**config.mk**
```make
export PLATFORM = ihp-sg13g2
export DESIGN_NAME = mult_seq_ctrl_flat
export DESIGN_NICKNAME = d
export VERILOG_FILES = /design/src/rtl/mult_pkg.sv /design/src/rtl/mult_seq_ctrl_if.sv /design/src/rtl/mult_datapath.sv /design/src/rtl/mult_seq_ctrl.sv /design/src/flat_wrapper.sv
export SDC_FILE = /design/constraint.sdc
export NUM_CORES = 1
export LEC_CHECK = 0
export ABC_AREA = 1
export ABC_CLOCK_PERIOD_IN_PS = 1200
export BUFFER_PORTS_ARGS = -buffer_cell sg13g2_buf_4
export CAP_MARGIN = 0
export CORE_UTILIZATION = 24
export CTS_BUF_LIST = sg13g2_buf_4 sg13g2_buf_8
export CTS_CLUSTER_SIZE = 6
export DETAILED_ROUTE_END_ITERATION = 7
export GPL_ROUTABILITY_DRIVEN = 0
export GPL_TIMING_DRIVEN = 0
export PLACE_DENSITY_LB_ADDON = 0.2
export SYNTH_ARGS = -nofsm -noshare
export SYNTH_HDL_FRONTEND = slang
export SYNTH_HIERARCHICAL = 1
export SYNTH_SLANG_ARGS = --single-unit
export TNS_END_PERCENT = 50
```
**constraint.sdc**
```tcl
create_clock -name clk -period 1.2 [get_ports clk]
set_input_delay 0.24 -clock clk [delete_from_list [all_inputs] [get_ports clk]]
set_output_delay 0.24 -clock clk [all_outputs]
set_load 0.005 [all_outputs]
```
**src/rtl/mult_pkg.sv**
```systemverilog
// Shared types and constants for the sequential shift-and-add multiplier.
package mult_pkg;

  localparam int unsigned DEFAULT_WIDTH = 4;

  typedef enum logic [1:0] {
    IDLE = 2'd0,
    RUN  = 2'd1,
    DONE = 2'd2
  } state_e;

  // Iteration counter must hold WIDTH itself.
  function automatic int unsigned cnt_width(input int unsigned w);
    return $clog2(w + 1);
  endfunction

endpackage

```
**src/rtl/mult_seq_ctrl_if.sv**
```systemverilog
// Start/done handshake and operand/product bus of the shared multiplier.
interface mult_seq_ctrl_if
  import mult_pkg::*;
#(
  parameter int unsigned WIDTH = DEFAULT_WIDTH
);

  logic                 start;
  logic [WIDTH-1:0]     a;
  logic [WIDTH-1:0]     b;
  logic                 busy;
  logic                 done;
  logic [2*WIDTH-1:0]   product;

  modport master (
    output start, a, b,
    input  busy, done, product
  );

  modport slave (
    input  start, a, b,
    output busy, done, product
  );

endinterface

```
**src/rtl/mult_datapath.sv**
```systemverilog
// Registered add/shift datapath: accumulator plus shifting operand copies.
module mult_datapath
  import mult_pkg::*;
#(
  parameter int unsigned WIDTH = DEFAULT_WIDTH
) (
  input  logic               clk,
  input  logic               rst_n,
  input  logic               load,
  input  logic               step,
  input  logic [WIDTH-1:0]   a,
  input  logic [WIDTH-1:0]   b,
  output logic               lsb,
  output logic [2*WIDTH-1:0] acc,
  output logic [2*WIDTH-1:0] sum_c
);

  localparam int unsigned PW = 2 * WIDTH;

  logic [PW-1:0]    a_sh;
  logic [WIDTH-1:0] b_sh;

  // Accumulator plus the current partial product; cannot overflow PW bits.
  assign sum_c = acc + a_sh;
  assign lsb   = b_sh[0];

  always_ff @(posedge clk or negedge rst_n) begin
    if (!rst_n) begin
      acc  <= '0;
      a_sh <= '0;
      b_sh <= '0;
    end else if (load) begin
      acc  <= '0;
      a_sh <= PW'(a);
      b_sh <= b;
    end else if (step) begin
      if (lsb) acc <= sum_c;
      a_sh <= a_sh << 1;
      b_sh <= b_sh >> 1;
    end
  end

endmodule

```
**src/rtl/mult_seq_ctrl.sv**
```systemverilog
// Sequential multiplier controller: FSM, iteration count and product register.
module mult_seq_ctrl
  import mult_pkg::*;
#(
  parameter int unsigned WIDTH = DEFAULT_WIDTH
) (
  input logic            clk,
  input logic            rst_n,
  mult_seq_ctrl_if.slave bus
);

  localparam int unsigned PW    = 2 * WIDTH;
  localparam int unsigned CNT_W = cnt_width(WIDTH);

  state_e             state_q;
  state_e             state_d;
  logic [CNT_W-1:0]   cnt_q;
  logic [PW-1:0]      product_q;
  logic               busy_q;
  logic               done_q;

  logic               load_c;
  logic               step_c;
  logic               last_c;
  logic               lsb;
  logic [PW-1:0]      acc;
  logic [PW-1:0]      sum_c;

  mult_datapath #(.WIDTH(WIDTH)) u_dp (
    .clk   (clk),
    .rst_n (rst_n),
    .load  (load_c),
    .step  (step_c),
    .a     (bus.a),
    .b     (bus.b),
    .lsb   (lsb),
    .acc   (acc),
    .sum_c (sum_c)
  );

  // State register.
  always_ff @(posedge clk or negedge rst_n) begin
    if (!rst_n) state_q <= IDLE;
    else        state_q <= state_d;
  end

  // Next-state logic; start is only looked at in IDLE.
  always_comb begin
    state_d = state_q;
    case (state_q)
      IDLE:    if (bus.start) state_d = RUN;
      RUN:     if (cnt_q == CNT_W'(1)) state_d = DONE;
      DONE:    state_d = IDLE;
      default: state_d = IDLE;
    endcase
  end

  // Datapath strobes decoded from the current state.
  always_comb begin
    load_c = 1'b0;
    step_c = 1'b0;
    last_c = 1'b0;
    case (state_q)
      IDLE:    load_c = bus.start;
      RUN: begin
        step_c = 1'b1;
        last_c = (cnt_q == CNT_W'(1));
      end
      default: ;
    endcase
  end

  // Counter, product and handshake flags; flags follow the next state so they line up with it.
  always_ff @(posedge clk or negedge rst_n) begin
    if (!rst_n) begin
      cnt_q     <= '0;
      product_q <= '0;
      busy_q    <= 1'b0;
      done_q    <= 1'b0;
    end else begin
      if (load_c)      cnt_q <= CNT_W'(WIDTH);
      else if (step_c) cnt_q <= cnt_q - CNT_W'(1);
      if (last_c) product_q <= lsb ? sum_c : acc;
      busy_q <= (state_d != IDLE);
      done_q <= (state_d == DONE);
    end
  end

  assign bus.busy    = busy_q;
  assign bus.done    = done_q;
  assign bus.product = product_q;

endmodule

```
**src/flat_wrapper.sv**
```systemverilog
// flat-port wrapper written by rule: the top's interface ports become plain ports
module mult_seq_ctrl_flat import mult_pkg::*;
#(
  parameter int unsigned WIDTH = DEFAULT_WIDTH
)
  (clk, rst_n, bus_start, bus_a, bus_b, bus_busy, bus_done, bus_product);
  mult_seq_ctrl_if #(.WIDTH(WIDTH)) bus_i ();
  input logic clk;
  input logic rst_n;
  input wire logic [$bits(bus_i.start)-1:0] bus_start;
  input wire logic [$bits(bus_i.a)-1:0] bus_a;
  input wire logic [$bits(bus_i.b)-1:0] bus_b;
  output wire logic [$bits(bus_i.busy)-1:0] bus_busy;
  output wire logic [$bits(bus_i.done)-1:0] bus_done;
  output wire logic [$bits(bus_i.product)-1:0] bus_product;
  assign bus_i.start = bus_start;
  assign bus_i.a = bus_a;
  assign bus_i.b = bus_b;
  assign bus_busy = bus_i.busy;
  assign bus_done = bus_i.done;
  assign bus_product = bus_i.product;
  mult_seq_ctrl #(.WIDTH(WIDTH)) u_core (.clk(clk), .rst_n(rst_n), .bus(bus_i));
endmodule
```
==> results of run 1 <==
[flip-flops by register name (all words and copies together), names as in the netlist]
name                count
u_core/state_q          1
u_core/u_dp/acc         8
u_core/cnt_q            3
u_core/bus.done         1
u_core/u_dp/b_sh        4
u_core/bus.busy         1
u_core/bus.product      8
u_core/u_dp/a_sh        8
[layout make-up]
type,instances,area [um^2],share of cell area [%]
flip-flops and latches,34,1675,42.93
clock inverters,7,38.10,0.9767
clock buffers,9,130.6,3.349
inverters,43,246.8,6.326
multi-input cells,135,1257,32.23
repair buffers,46,508.0,13.02
plain buffers,3,45.36,1.163
[through the flow]
| stage | setup TNS [ns] | utilization, % | cell area [um^2] | hold slack, ns |
|---|---|---|---|---|
| finish | -0.2752 | 29.99 | 3901 | 0.1735 |
| global route | -0.8528 | 29.99 | 3901 | 0.1376 |
| CTS | -0.5591 | 29.51 | 3839 | 0.1594 |
| detailed placement | -0.9512 | 27.36 | 3560 | 0.2827 |
| global placement | -0.6270 | 26.81 | 3487 | 0.2777 |
| floorplan | -0.03695 | - | 3197 | 0.2674 |
[power groups by stage]
stage	registers, uW	clock network (uW)	logic (uW)
floorplan	2350	0	1010
CTS	2370	612	1560
detailed placement	2390	0	1470
global placement	2410	0	1410
finish	2360	590	1640
global route	2410	671	1870
[per-layer routing]
layer	track usage, %	wire length (um)	vias up
Metal1	-	-	816
Metal2	9.030	2912	620
Metal3	6.866	2823	2
Metal4	0	10	0
Metal5	0	0	-
[synthesized netlist by cell type, drive strengths merged]
library cell	instances	area (um^2)
a21o	1	12.70
a21oi	2	18.14
a221oi	1	14.52
a22oi	3	32.55
and2	1	9.072
buf	3	45.36
dfrbpq	34	1666
inv	43	246.8
nand2	60	475.4
nand3	9	81.65
nor2	9	76.20
nor2b	1	9.072
nor3	1	9.072
o21ai	34	308.4
xnor2	2	29.03
xor2	11	159.7
[kinds of logic (layout without fill, tap and decap cells)]
family / count (synthesis) / after routing / share of synthesized area (%)
DFF: 34 / 34 / 52.16
AOI/OAI and AO/OA: 41 / 41 / 12.10
xor gates and xnor gates: 13 / 13 / 5.909
buffers and inverters: 46 / 108 / 9.148
and+or+nand+nor: 81 / 81 / 20.68
[worst min path at each step]
stage	end	slack, ns
after global placement	u_core/u_dp/b_sh[3]	0.28
final	u_core/u_dp/b_sh[3]	0.17
after global routing	u_core/u_dp/b_sh[3]	0.14
after floorplan	u_core/u_dp/b_sh[3]	0.27
after detailed placement	u_core/u_dp/b_sh[3]	0.28
after CTS	u_core/u_dp/b_sh[3]	0.16
[what timing repair did]
action,in CTS,in global routing
hold buffers,0,0
pin swaps,5,7
setup buffers,13,7
gates resized for setup,6,8
setup endpoints to repair,12,22
[critical path: stages (launching register included)]
cell	delay, ns
sg13g2_dfrbpq_2	0.20
sg13g2_nand2_2	0.05
sg13g2_o21ai_1	0.12
sg13g2_nand2_1	0.08
sg13g2_nand2_2	0.05
sg13g2_nand2_2	0.05
sg13g2_nand2_2	0.04
sg13g2_nand2_2	0.04
sg13g2_nand2_2	0.04
sg13g2_nand2_2	0.05
sg13g2_nand2_2	0.05
sg13g2_nand2_2	0.06
sg13g2_nand3_1	0.06
sg13g2_and2_1	0.10
sg13g2_nand2_2	0.05
sg13g2_o21ai_1	0.06
sg13g2_nand2_2	0.06
sg13g2_o21ai_1	0.04
==> impl_summary.log, run 1 <==
[metrics] outcome: finished, violations left
[metrics] violations in the final reports: negative setup slack
[metrics] IO Count: 21
[metrics] worst hold path depth: 3
[metrics] signal arrival time at the worst endpoint: between 1 and 1.5 ns
[metrics] most frequent standard cell in the layout excluding fill and tap cells: sg13g2_inv_1
[metrics] synth-to-layout area growth: 22.16%
[metrics] sequential group share of total power: 51.4%
[metrics] Mapped Cells: roughly 220
[metrics] post-placement cell count: 245
[metrics] area of the core region: 13,010 um^2
[metrics] Total Power: 4594 uW
[metrics] largest net degree at the start of global routing: 9
[metrics] DR vias/cell: 5.191
[metrics] share of the yosys chip area belonging to registers: 52.16%
[metrics] crit share post-route: 109.9%
[metrics] iteration-0 DRC count of the detailed router: 39
[metrics] RR Startpoint: u_core/u_dp/acc[0]
[metrics] combined area of all synthesized cells: ~3200 um^2
[metrics] relative contribution of the clock network to total power: 12.9%
[metrics] Die Footprint: between 20,000 and 25,000 um^2
[metrics] worst skew pair latency: 0.23 ns
[metrics] tightest slew margin relative to the limit: roughly nine tenths
[metrics] number of library cell types mapped by synthesis: 22
[metrics] CP startpoint: u_core/u_dp/acc[0]
[metrics] type of the most critical hold path: primary input to flip-flop
[metrics] tap cell instance count: 0
[metrics] max-slew violation count: 0
[metrics] Reg2Reg Setup Slack: -0.12 ns
[metrics] number of maximum-capacitance constraint violations: 0
[metrics] global routing usage summed across all routing layers: 3.921%
[metrics] post-detailed-route wirelength per cell: between 20 and 25 um
[metrics] initial cell density of the core: 24.55%
[metrics] setup repair after global routing missed its margin: yes
[metrics] Seq cells post-synth: 34
[metrics] combinational share of power: 35.8%
[metrics] commonest cells after routing, fill and taps aside: sg13g2_inv_1 (47), sg13g2_nand2_1 (46), sg13g2_o21ai_1 (34)
[metrics] count of endpoints failing setup in the final report: 5
[metrics] start point of the worst min-delay path: bus_b[3]
[metrics] Post-Synthesis Net Count: 226
[metrics] critical path class: flip-flop to flip-flop
[metrics] VDD IR max: approximately 9100 uV
[metrics] level count of the clock H-tree: 3
[metrics] die extent in y: 150.4 um
[metrics] number of nets with antenna violations after detailed routing: 0
[metrics] antenna violations before repair: 0
[metrics] Least-Margin Pin Slew: 0.2360 ns
[metrics] Switch Pwr: ~1400 uW
[metrics] total detailed-routing wirelength: between 5000 and 6000 um
[metrics] via count: ~1,400
[metrics] sw frac: 30.82%
[metrics] CP endpoint: u_core/bus.product[7]
[metrics] Cell Pwr Density: 1178 nW/um^2
[metrics] clock period minus final worst setup slack: roughly 1.3 ns
[metrics] pins over their fanout limit: 0
[metrics] Post-layout nets: around 280
[metrics] Max Freq: approximately 760 MHz
[metrics] Ant. Diodes: 0
[metrics] count of unresolved DRC violations after routing: 0
[metrics] Worst Clk Skew: 0.01091 ns
[metrics] Required @ worst endpoint: 1.30 ns
[metrics] number of detailed-routing iterations run before antenna repair: 4
[metrics] global-route wire length before repair: 9453 um
[metrics] endpoint of the lowest-slack register-to-register path: u_core/bus.product[7]
[metrics] chip width: 150.4 um
[metrics] share of cells above drive strength 1: between 20% and 30%
[metrics] number of fillers in the final layout: 917
[metrics] Avg Cell Area, Syn: 14.85 um^2
[metrics] internal power: ~3200 uW
[metrics] number of clock sinks seen by CTS: 34
[metrics] final setup slack of the worst path: -0.1187 ns
[metrics] clk buf depth: 2
[metrics] clock root buffer: sg13g2_buf_4
[metrics] Reg2Reg Depth: 17
[metrics] count of endpoints failing hold in the final timing report: 0
[metrics] global route total overflow: 0
[metrics] Critical Path Fanout Max: 2
[metrics] placed wire-length estimate: 4042 um
[metrics] pre-CTS setup slack: -0.1806 ns
[metrics] vias in the first global route: 1,551
[metrics] post-route insts no fill: around 280
[metrics] warning count from the yosys run: 5
[metrics] post-CTS clock slew at the launch and capture registers of the worst setup and hold paths: 0.05 ns
[metrics] Placement Rows: 30
[metrics] number of CTS-inserted buffers: 9
[metrics] Port-buffer cells: 20
[metrics] Setup crit start kind: flip-flop
[metrics] static leakage power: ~0.58 uW
[metrics] CTS tree: built
[metrics] Setup crit end kind: flip-flop
Power figures use the tool's default switching activity.
==> run 2: changes to the inputs <==
--- a/config.mk
+++ b/config.mk
@@ -16,6 +16,7 @@
 export GPL_ROUTABILITY_DRIVEN = 0
 export GPL_TIMING_DRIVEN = 0
 export PLACE_DENSITY_LB_ADDON = 0.2
+export SKIP_CTS_REPAIR_TIMING = 1
 export SYNTH_ARGS = -nofsm -noshare
 export SYNTH_HDL_FRONTEND = slang
 export SYNTH_HIERARCHICAL = 1
==> constraint.sdc (replaced) <==
create_clock -name clk -period 1.2 [get_ports clk]
set_input_delay 0.12 -clock clk [delete_from_list [all_inputs] [get_ports clk]]
set_output_delay 0.12 -clock clk [all_outputs]
set_load 0.005 [all_outputs]
==> run 2 against run 1 <==
Net effect:
- the flow still finishes with violations (negative setup slack)
- utilization shrank 0.64 points
- count of clock-buffer cells in the layout is the same
- cell count shrank 2.9%
- largest cell class unchanged
- highest routed layer is now Metal3
==> impl_summary.log, run 2 (synthesis results as in run 1) <==
[metrics] pins over their fanout limit: 0
[metrics] clk buf depth: 2
[metrics] violations in the final reports: negative setup slack
[metrics] Required @ worst endpoint: around 1.3 ns
[metrics] number of fillers in the final layout: 922
[metrics] post-CTS clock slew at the launch and capture registers of the worst setup and hold paths: ~0.050 ns
[metrics] Max Freq: 730.8 MHz
[metrics] VDD IR max: roughly 15,000 uV
[metrics] count of endpoints failing hold in the final timing report: 0
[metrics] Reg2Reg Depth: 17
[metrics] outcome: finished, violations left
[metrics] Worst Clk Skew: 0.01091 ns
[metrics] Setup crit end kind: flip-flop
[metrics] DR vias/cell: 5.230
[metrics] static leakage power: 0.5835 uW
[metrics] global-route wire length before repair: about 9000 um
[metrics] number of maximum-capacitance constraint violations: 0
[metrics] count of unresolved DRC violations after routing: 0
[metrics] Switch Pwr: roughly 1400 uW
[metrics] count of endpoints failing setup in the final report: 6
[metrics] initial cell density of the core: 24.55%
[metrics] Die Footprint: 22,610 um^2
[metrics] via count: 1,407
[metrics] post-route insts no fill: 269
[metrics] antenna violations before repair: 0
[metrics] Hold WS: 0.05405 ns
[metrics] critical path class: flip-flop to flip-flop
[metrics] crit share post-route: 114.0%
[metrics] total detailed-routing wirelength: 5646 um
[metrics] post-placement cell count: 245
[metrics] number of CTS-inserted buffers: 9
[metrics] chip width: 150.4 um
[metrics] CP endpoint: u_core/bus.product[7]
[metrics] clock period minus final worst setup slack: about 1.4 ns
[metrics] max-slew violation count: 0
[metrics] iteration-0 DRC count of the detailed router: 42
[metrics] Cell Pwr Density: between 1000 and 1500 nW/um^2
[metrics] Setup crit start kind: flip-flop
[metrics] sequential group share of total power: 52.5%
[metrics] largest net degree at the start of global routing: 9
[metrics] sw frac: ~31%
[metrics] die extent in y: 150.4 um
[metrics] pre-CTS setup slack: -0.1806 ns
[metrics] Ant. Diodes: 0
[metrics] global routing usage summed across all routing layers: 3.795%
[metrics] Placement Rows: 30
[metrics] cell with the largest stage delay on the worst path: sg13g2_dfrbpq_2
[metrics] cell area reported after detailed placement: between 3000 and 4000 um^2
[metrics] cells traversed along the worst timing path: nand2_2 -> o21ai_1 -> nand2_1 -> nand2_2 -> nand2_2 -> nand2_2 -> nand2_2 -> nand2_2 -> nand2_2 -> nand2_2 -> nand2_2 -> nand3_1 -> and2_1 -> nand2_2 -> o21ai_1 -> nand2_2 -> o21ai_1
[metrics] Port-buffer cells: 20
[metrics] synth-to-layout area growth: 19.55%
[metrics] type of the most critical hold path: primary input to flip-flop
[metrics] final setup slack of the worst path: -0.1684 ns
[metrics] final design area excluding fillers: 3818 um^2
[metrics] endpoint of the lowest-slack register-to-register path: u_core/bus.product[7]
[metrics] worst skew pair latency: around 0.23 ns
[metrics] largest stage delay on the critical path: 0.21 ns
[metrics] relative contribution of the clock network to total power: 13.1%
[metrics] tap cell instance count: 0
[metrics] signal arrival time at the worst endpoint: about 1.5 ns
[metrics] clock root buffer: sg13g2_buf_4
[metrics] vias in the first global route: 1,518
[metrics] Post-layout nets: 275
[metrics] Critical Path Fanout Max: 4
[metrics] Least-Margin Pin Slew: ~0.24 ns
[metrics] internal power: about 3100 uW
[metrics] RR Startpoint: u_core/u_dp/acc[0]
[metrics] CTS tree: built
[metrics] setup total negative slack: -0.3868 ns
[metrics] CP startpoint: u_core/u_dp/acc[0]
[metrics] Reg2Reg Setup Slack: -0.17 ns
[metrics] area of the core region: 13,010 um^2
[metrics] share of cells above drive strength 1: between 20% and 30%
[metrics] level count of the clock H-tree: 3
[metrics] number of nets with antenna violations after detailed routing: 0
[metrics] placed wire-length estimate: 4042 um
[metrics] commonest cells after routing, fill and taps aside: sg13g2_inv_1 (47), sg13g2_nand2_1 (47), sg13g2_o21ai_1 (34)
[metrics] post-detailed-route wirelength per cell: 20.99 um
[metrics] cell with the most instances on the worst path: sg13g2_nand2_2
[metrics] setup repair after global routing missed its margin: yes
[metrics] global route total overflow: 0
[metrics] tightest slew margin relative to the limit: approximately nine tenths
[metrics] IO Count: 21
[metrics] number of detailed-routing iterations run before antenna repair: 4
[metrics] combinational share of power: 34.4%
[metrics] number of clock sinks seen by CTS: 34
==> run 2: cell types whose count changed in the layout (fill, tap and decap cells not counted), sizes merged <==
cell | before | now
buf | 58 | 50
==> run 2: metrics by stage <==
stage / utilization (%) / power [uW]
6_report: 29.34 / 4505
5_1_grt: 29.34 / 4848
4_1_cts: 28.66 / 4459
3_5_place_dp: 27.36 / 3855
3_3_place_gp: 26.81 / 3816
2_1_floorplan: - / 3363
==> run 2: area by class of cell <==
cell class | instances | area (um^2) | area share [%]
flip-flops and latches | 34 | 1673 | 43.82
multi-input cells | 135 | 1259 | 32.98
repair buffers | 38 | 424.6 | 11.12
inverters | 43 | 246.8 | 6.464
clock buffers | 9 | 130.6 | 3.422
plain buffers | 3 | 45.36 | 1.188
clock inverters | 7 | 38.10 | 0.9981
==> run 2: worst min path at each step <==
| stage | start | endpoint | slack (ns) | cells after the start |
|---|---|---|---|---|
| final | bus_b[3] | u_core/u_dp/b_sh[3] | 0.05 | 3 |
| after global routing | bus_b[3] | u_core/u_dp/b_sh[3] | 0.02 | 3 |
| after CTS | bus_b[3] | u_core/u_dp/b_sh[3] | 0.04 | 3 |
| after detailed placement | u_core/u_dp/b_sh[3] | u_core/u_dp/b_sh[3] | 0.28 | 2 |
| after global placement | u_core/u_dp/b_sh[3] | u_core/u_dp/b_sh[3] | 0.28 | 2 |
| after floorplan | rst_n | u_core/bus.busy | 0.22 | 0 |
==> run 2: worst max-delay path: cells and delay by family, from the launching register on <==
kind | cells | cell delay (ns)
AOI/OAI and AO/OA | 3 | 0.24
DFF | 1 | 0.21
and+or+nand+nor | 14 | 0.79
==> run 2: per-layer routing <==
metal	GRT usage (%)	wire length (um)
Metal5	0	0
Metal4	0	0
Metal3	6.803	2841
Metal2	8.541	2804
==> run 2: power by group through the flow <==
stage,clock network [uW],logic [uW],registers [uW]
floorplan,0,1010,2350
global route,671,1760,2410
detailed placement,0,1470,2390
finish,591,1550,2360
CTS,612,1480,2370
global placement,0,1410,2410
==> run 3: changes to the inputs <==
--- a/config.mk
+++ b/config.mk
@@ -7,12 +7,12 @@
 export LEC_CHECK = 0
 export ABC_AREA = 1
 export ABC_CLOCK_PERIOD_IN_PS = 1200
-export BUFFER_PORTS_ARGS = -buffer_cell sg13g2_buf_4
 export CAP_MARGIN = 0
 export CORE_UTILIZATION = 24
 export CTS_BUF_LIST = sg13g2_buf_4 sg13g2_buf_8
 export CTS_CLUSTER_SIZE = 6
 export DETAILED_ROUTE_END_ITERATION = 7
+export DONT_BUFFER_PORTS = 1
 export GPL_ROUTABILITY_DRIVEN = 0
 export GPL_TIMING_DRIVEN = 0
 export PLACE_DENSITY_LB_ADDON = 0.2
==> run 3 against run 2 <==
Net effect:
- critical endpoint unchanged
- sequential share of layout area grew 2.7 points
- critical path depth did not move
- worst setup slack gained 0.019 ns
- count of clock-buffer cells in the layout unchanged
- first-iteration DRC count is 2.4% lower
- sequential power barely moved
- non-clock buffer count down 18
- cell count decreased by 7.1%
- largest cell class unchanged
- fmax up 1.4%
- the run ends with max-fanout violations, negative setup slack unresolved
==> impl_summary.log, run 3 (synthesis results as in run 1) <==
[metrics] critical path class: flip-flop to flip-flop
[metrics] CTS tree: built
[metrics] Max Freq: approximately 740 MHz
[metrics] endpoint of the lowest-slack register-to-register path: u_core/bus.product[7]
[metrics] cell with the most instances on the worst path: sg13g2_nand2_2
[metrics] tap cell instance count: 0
[metrics] iteration-0 DRC count of the detailed router: 41
[metrics] Die Footprint: about 23,000 um^2
[metrics] tightest slew margin relative to the limit: around three quarters
[metrics] final setup slack of the worst path: -0.1491 ns
[metrics] DR vias/cell: 5.428
[metrics] outcome: finished, violations left
[metrics] crit share post-route: 112.4%
[metrics] post-CTS clock slew at the launch and capture registers of the worst setup and hold paths: 0.04 ns
[metrics] RR Startpoint: u_core/u_dp/acc[0]
[metrics] count of unresolved DRC violations after routing: 0
[metrics] Hold WS: 0.02435 ns
[metrics] worst path buffer plus inverter count: 0
[metrics] area of the core region: between 10,000 and 15,000 um^2
[metrics] Worst Clk Skew: about 0.0055 ns
[metrics] number of clock sinks seen by CTS: 34
[metrics] number of maximum-capacitance constraint violations: 0
[metrics] share of cells above drive strength 1: 15.60%
[metrics] level count of the clock H-tree: 3
[metrics] Setup crit start kind: flip-flop
[metrics] most frequent standard cell in the layout excluding fill and tap cells: sg13g2_nand2_1
[metrics] post-detailed-route wirelength per cell: 22.80 um
[metrics] Total Power: 4367 uW
[metrics] violations in the final reports: max-fanout violations, negative setup slack
[metrics] Metal2 wire length: 2811 um
[metrics] worst hold path depth: 2
[metrics] number of nets with antenna violations after detailed routing: 0
[metrics] synth-to-layout area growth: 12.56%
[metrics] cell with the largest stage delay on the worst path: sg13g2_dfrbpq_2
[metrics] signal arrival time at the worst endpoint: 1.45 ns
[metrics] static leakage power: between 0.5 and 0.6 uW
[metrics] number of detailed-routing iterations run before antenna repair: 4
[metrics] via count: roughly 1,400
[metrics] Reg2Reg Setup Slack: -0.15 ns
[metrics] final design area excluding fillers: 3594 um^2
[metrics] terminating pin of the worst hold path: u_core/u_dp/a_sh[2]
[metrics] Setup crit end kind: flip-flop
[metrics] largest net degree at the start of global routing: 35
[metrics] Reg2Reg Depth: 17
[metrics] Placement Rows: 30
[metrics] number of CTS-inserted buffers: 9
[metrics] initial cell density of the core: around a quarter
[metrics] clock root buffer: sg13g2_buf_4
[metrics] count of endpoints failing hold in the final timing report: 0
[metrics] type of the most critical hold path: primary input to flip-flop
[metrics] largest stage delay on the critical path: 0.21 ns
[metrics] antenna violations before repair: 0
[metrics] Critical Path Fanout Max: 4
[metrics] cell depth of the worst setup path: 17
[metrics] Cell Pwr Density: 1215 nW/um^2
[metrics] vias in the first global route: 1,358
[metrics] placed wire-length estimate: 3846 um
[metrics] global-route wire length before repair: roughly 8500 um
[metrics] cells traversed along the worst timing path: nand2_2 -> o21ai_1 -> nand2_1 -> nand2_2 -> nand2_2 -> nand2_2 -> nand2_2 -> nand2_2 -> nand2_2 -> nand2_2 -> nand2_2 -> nand3_1 -> and2_1 -> nand2_2 -> o21ai_1 -> nand2_2 -> o21ai_1
[metrics] Ant. Diodes: 0
[metrics] max-slew violation count: 0
[metrics] cell area reported after detailed placement: about 3200 um^2
[metrics] Required @ worst endpoint: 1.30 ns
[metrics] global route total overflow: 0
[metrics] IO Count: 21
[metrics] setup repair after global routing missed its margin: yes
[metrics] pins over their fanout limit: 1
[metrics] Metal4 routed wirelength: 23 um
[metrics] Metal3 WL: 2866 um
[metrics] die extent in y: 150.4 um
[metrics] clock period minus final worst setup slack: roughly 1.3 ns
[metrics] Least-Margin Pin Slew: 0.6163 ns
[metrics] Post-layout nets: about 260
[metrics] VDD IR max: 9801 uV
[metrics] Port-buffer cells: 0
[metrics] clk buf depth: 2
[metrics] total detailed-routing wirelength: around 5700 um
[metrics] global routing usage summed across all routing layers: 3.594%
[metrics] family of cells with the greatest summed delay on the critical path: simple AND/OR/NAND/NOR gates
[metrics] commonest cells after routing, fill and taps aside: sg13g2_nand2_1 (47), sg13g2_inv_1 (46), sg13g2_o21ai_1 (34)
[metrics] setup total negative slack: -0.4795 ns
[metrics] worst skew pair latency: 0.23 ns
[metrics] final core area utilization: 27.63%
[metrics] chip width: approximately 150 um
[metrics] count of endpoints failing setup in the final report: 7
[metrics] start point of the worst min-delay path: bus_a[2]
-- run 3: layout make-up --
| cell class | count | area (um^2) |
|---|---|---|
| sequential | 34 | 1673 |
| clock buffer | 9 | 130.6 |
| buffer | 3 | 45.36 |
| fill | 908 | 9415 |
| clock inverter | 6 | 32.66 |
| multi-input combinational | 135 | 1259 |
| inverter | 43 | 246.8 |
| timing repair buffer | 20 | 206.8 |
-- run 3: power by group --
part | internal (uW) | switching [uW]
registers | 2160 | 225
clock network | 289 | 285
logic | 558 | 852
total | 3000 | 1360
-- run 3: how the worst max path moves through the flow --
stage	from	to
6_report	u_core/u_dp/acc[0]	u_core/bus.product[7]
5_1_grt	u_core/u_dp/acc[0]	u_core/bus.product[7]
4_1_cts	u_core/u_dp/a_sh[0]	u_core/bus.product[7]
3_5_place_dp	u_core/u_dp/a_sh[0]	u_core/bus.product[7]
3_3_place_gp	u_core/u_dp/a_sh[0]	u_core/bus.product[7]
2_1_floorplan	u_core/u_dp/a_sh[0]	u_core/bus.product[7]
-- run 3: worst register-to-register path, delay by kind of cell, from the launching register on --
kind / cells / stage delay, ns
AO/OA/AOI/OAI: 3 / 0.24
flip-flops: 1 / 0.21
AND/OR/NAND/NOR: 14 / 0.77
-- run 3: metrics by stage --
stage	cells	setup slack, ns
6_report	250	-0.1491
5_1_grt	250	-0.2665
4_1_cts	234	-0.1759
3_5_place_dp	219	-0.1732
3_3_place_gp	215	-0.1512
2_1_floorplan	215	-0.03695
-- run 3: per-layer routing --
| layer | GRT usage (%) | vias up | share of wire (%) |
|---|---|---|---|
| Metal2 | 7.929 | 590 | 49 |
| Metal5 | 0 | - | 0 |
| Metal4 | 0 | 0 | 0.40 |
| Metal1 | - | 763 | - |
| Metal3 | 6.565 | 4 | 50 |
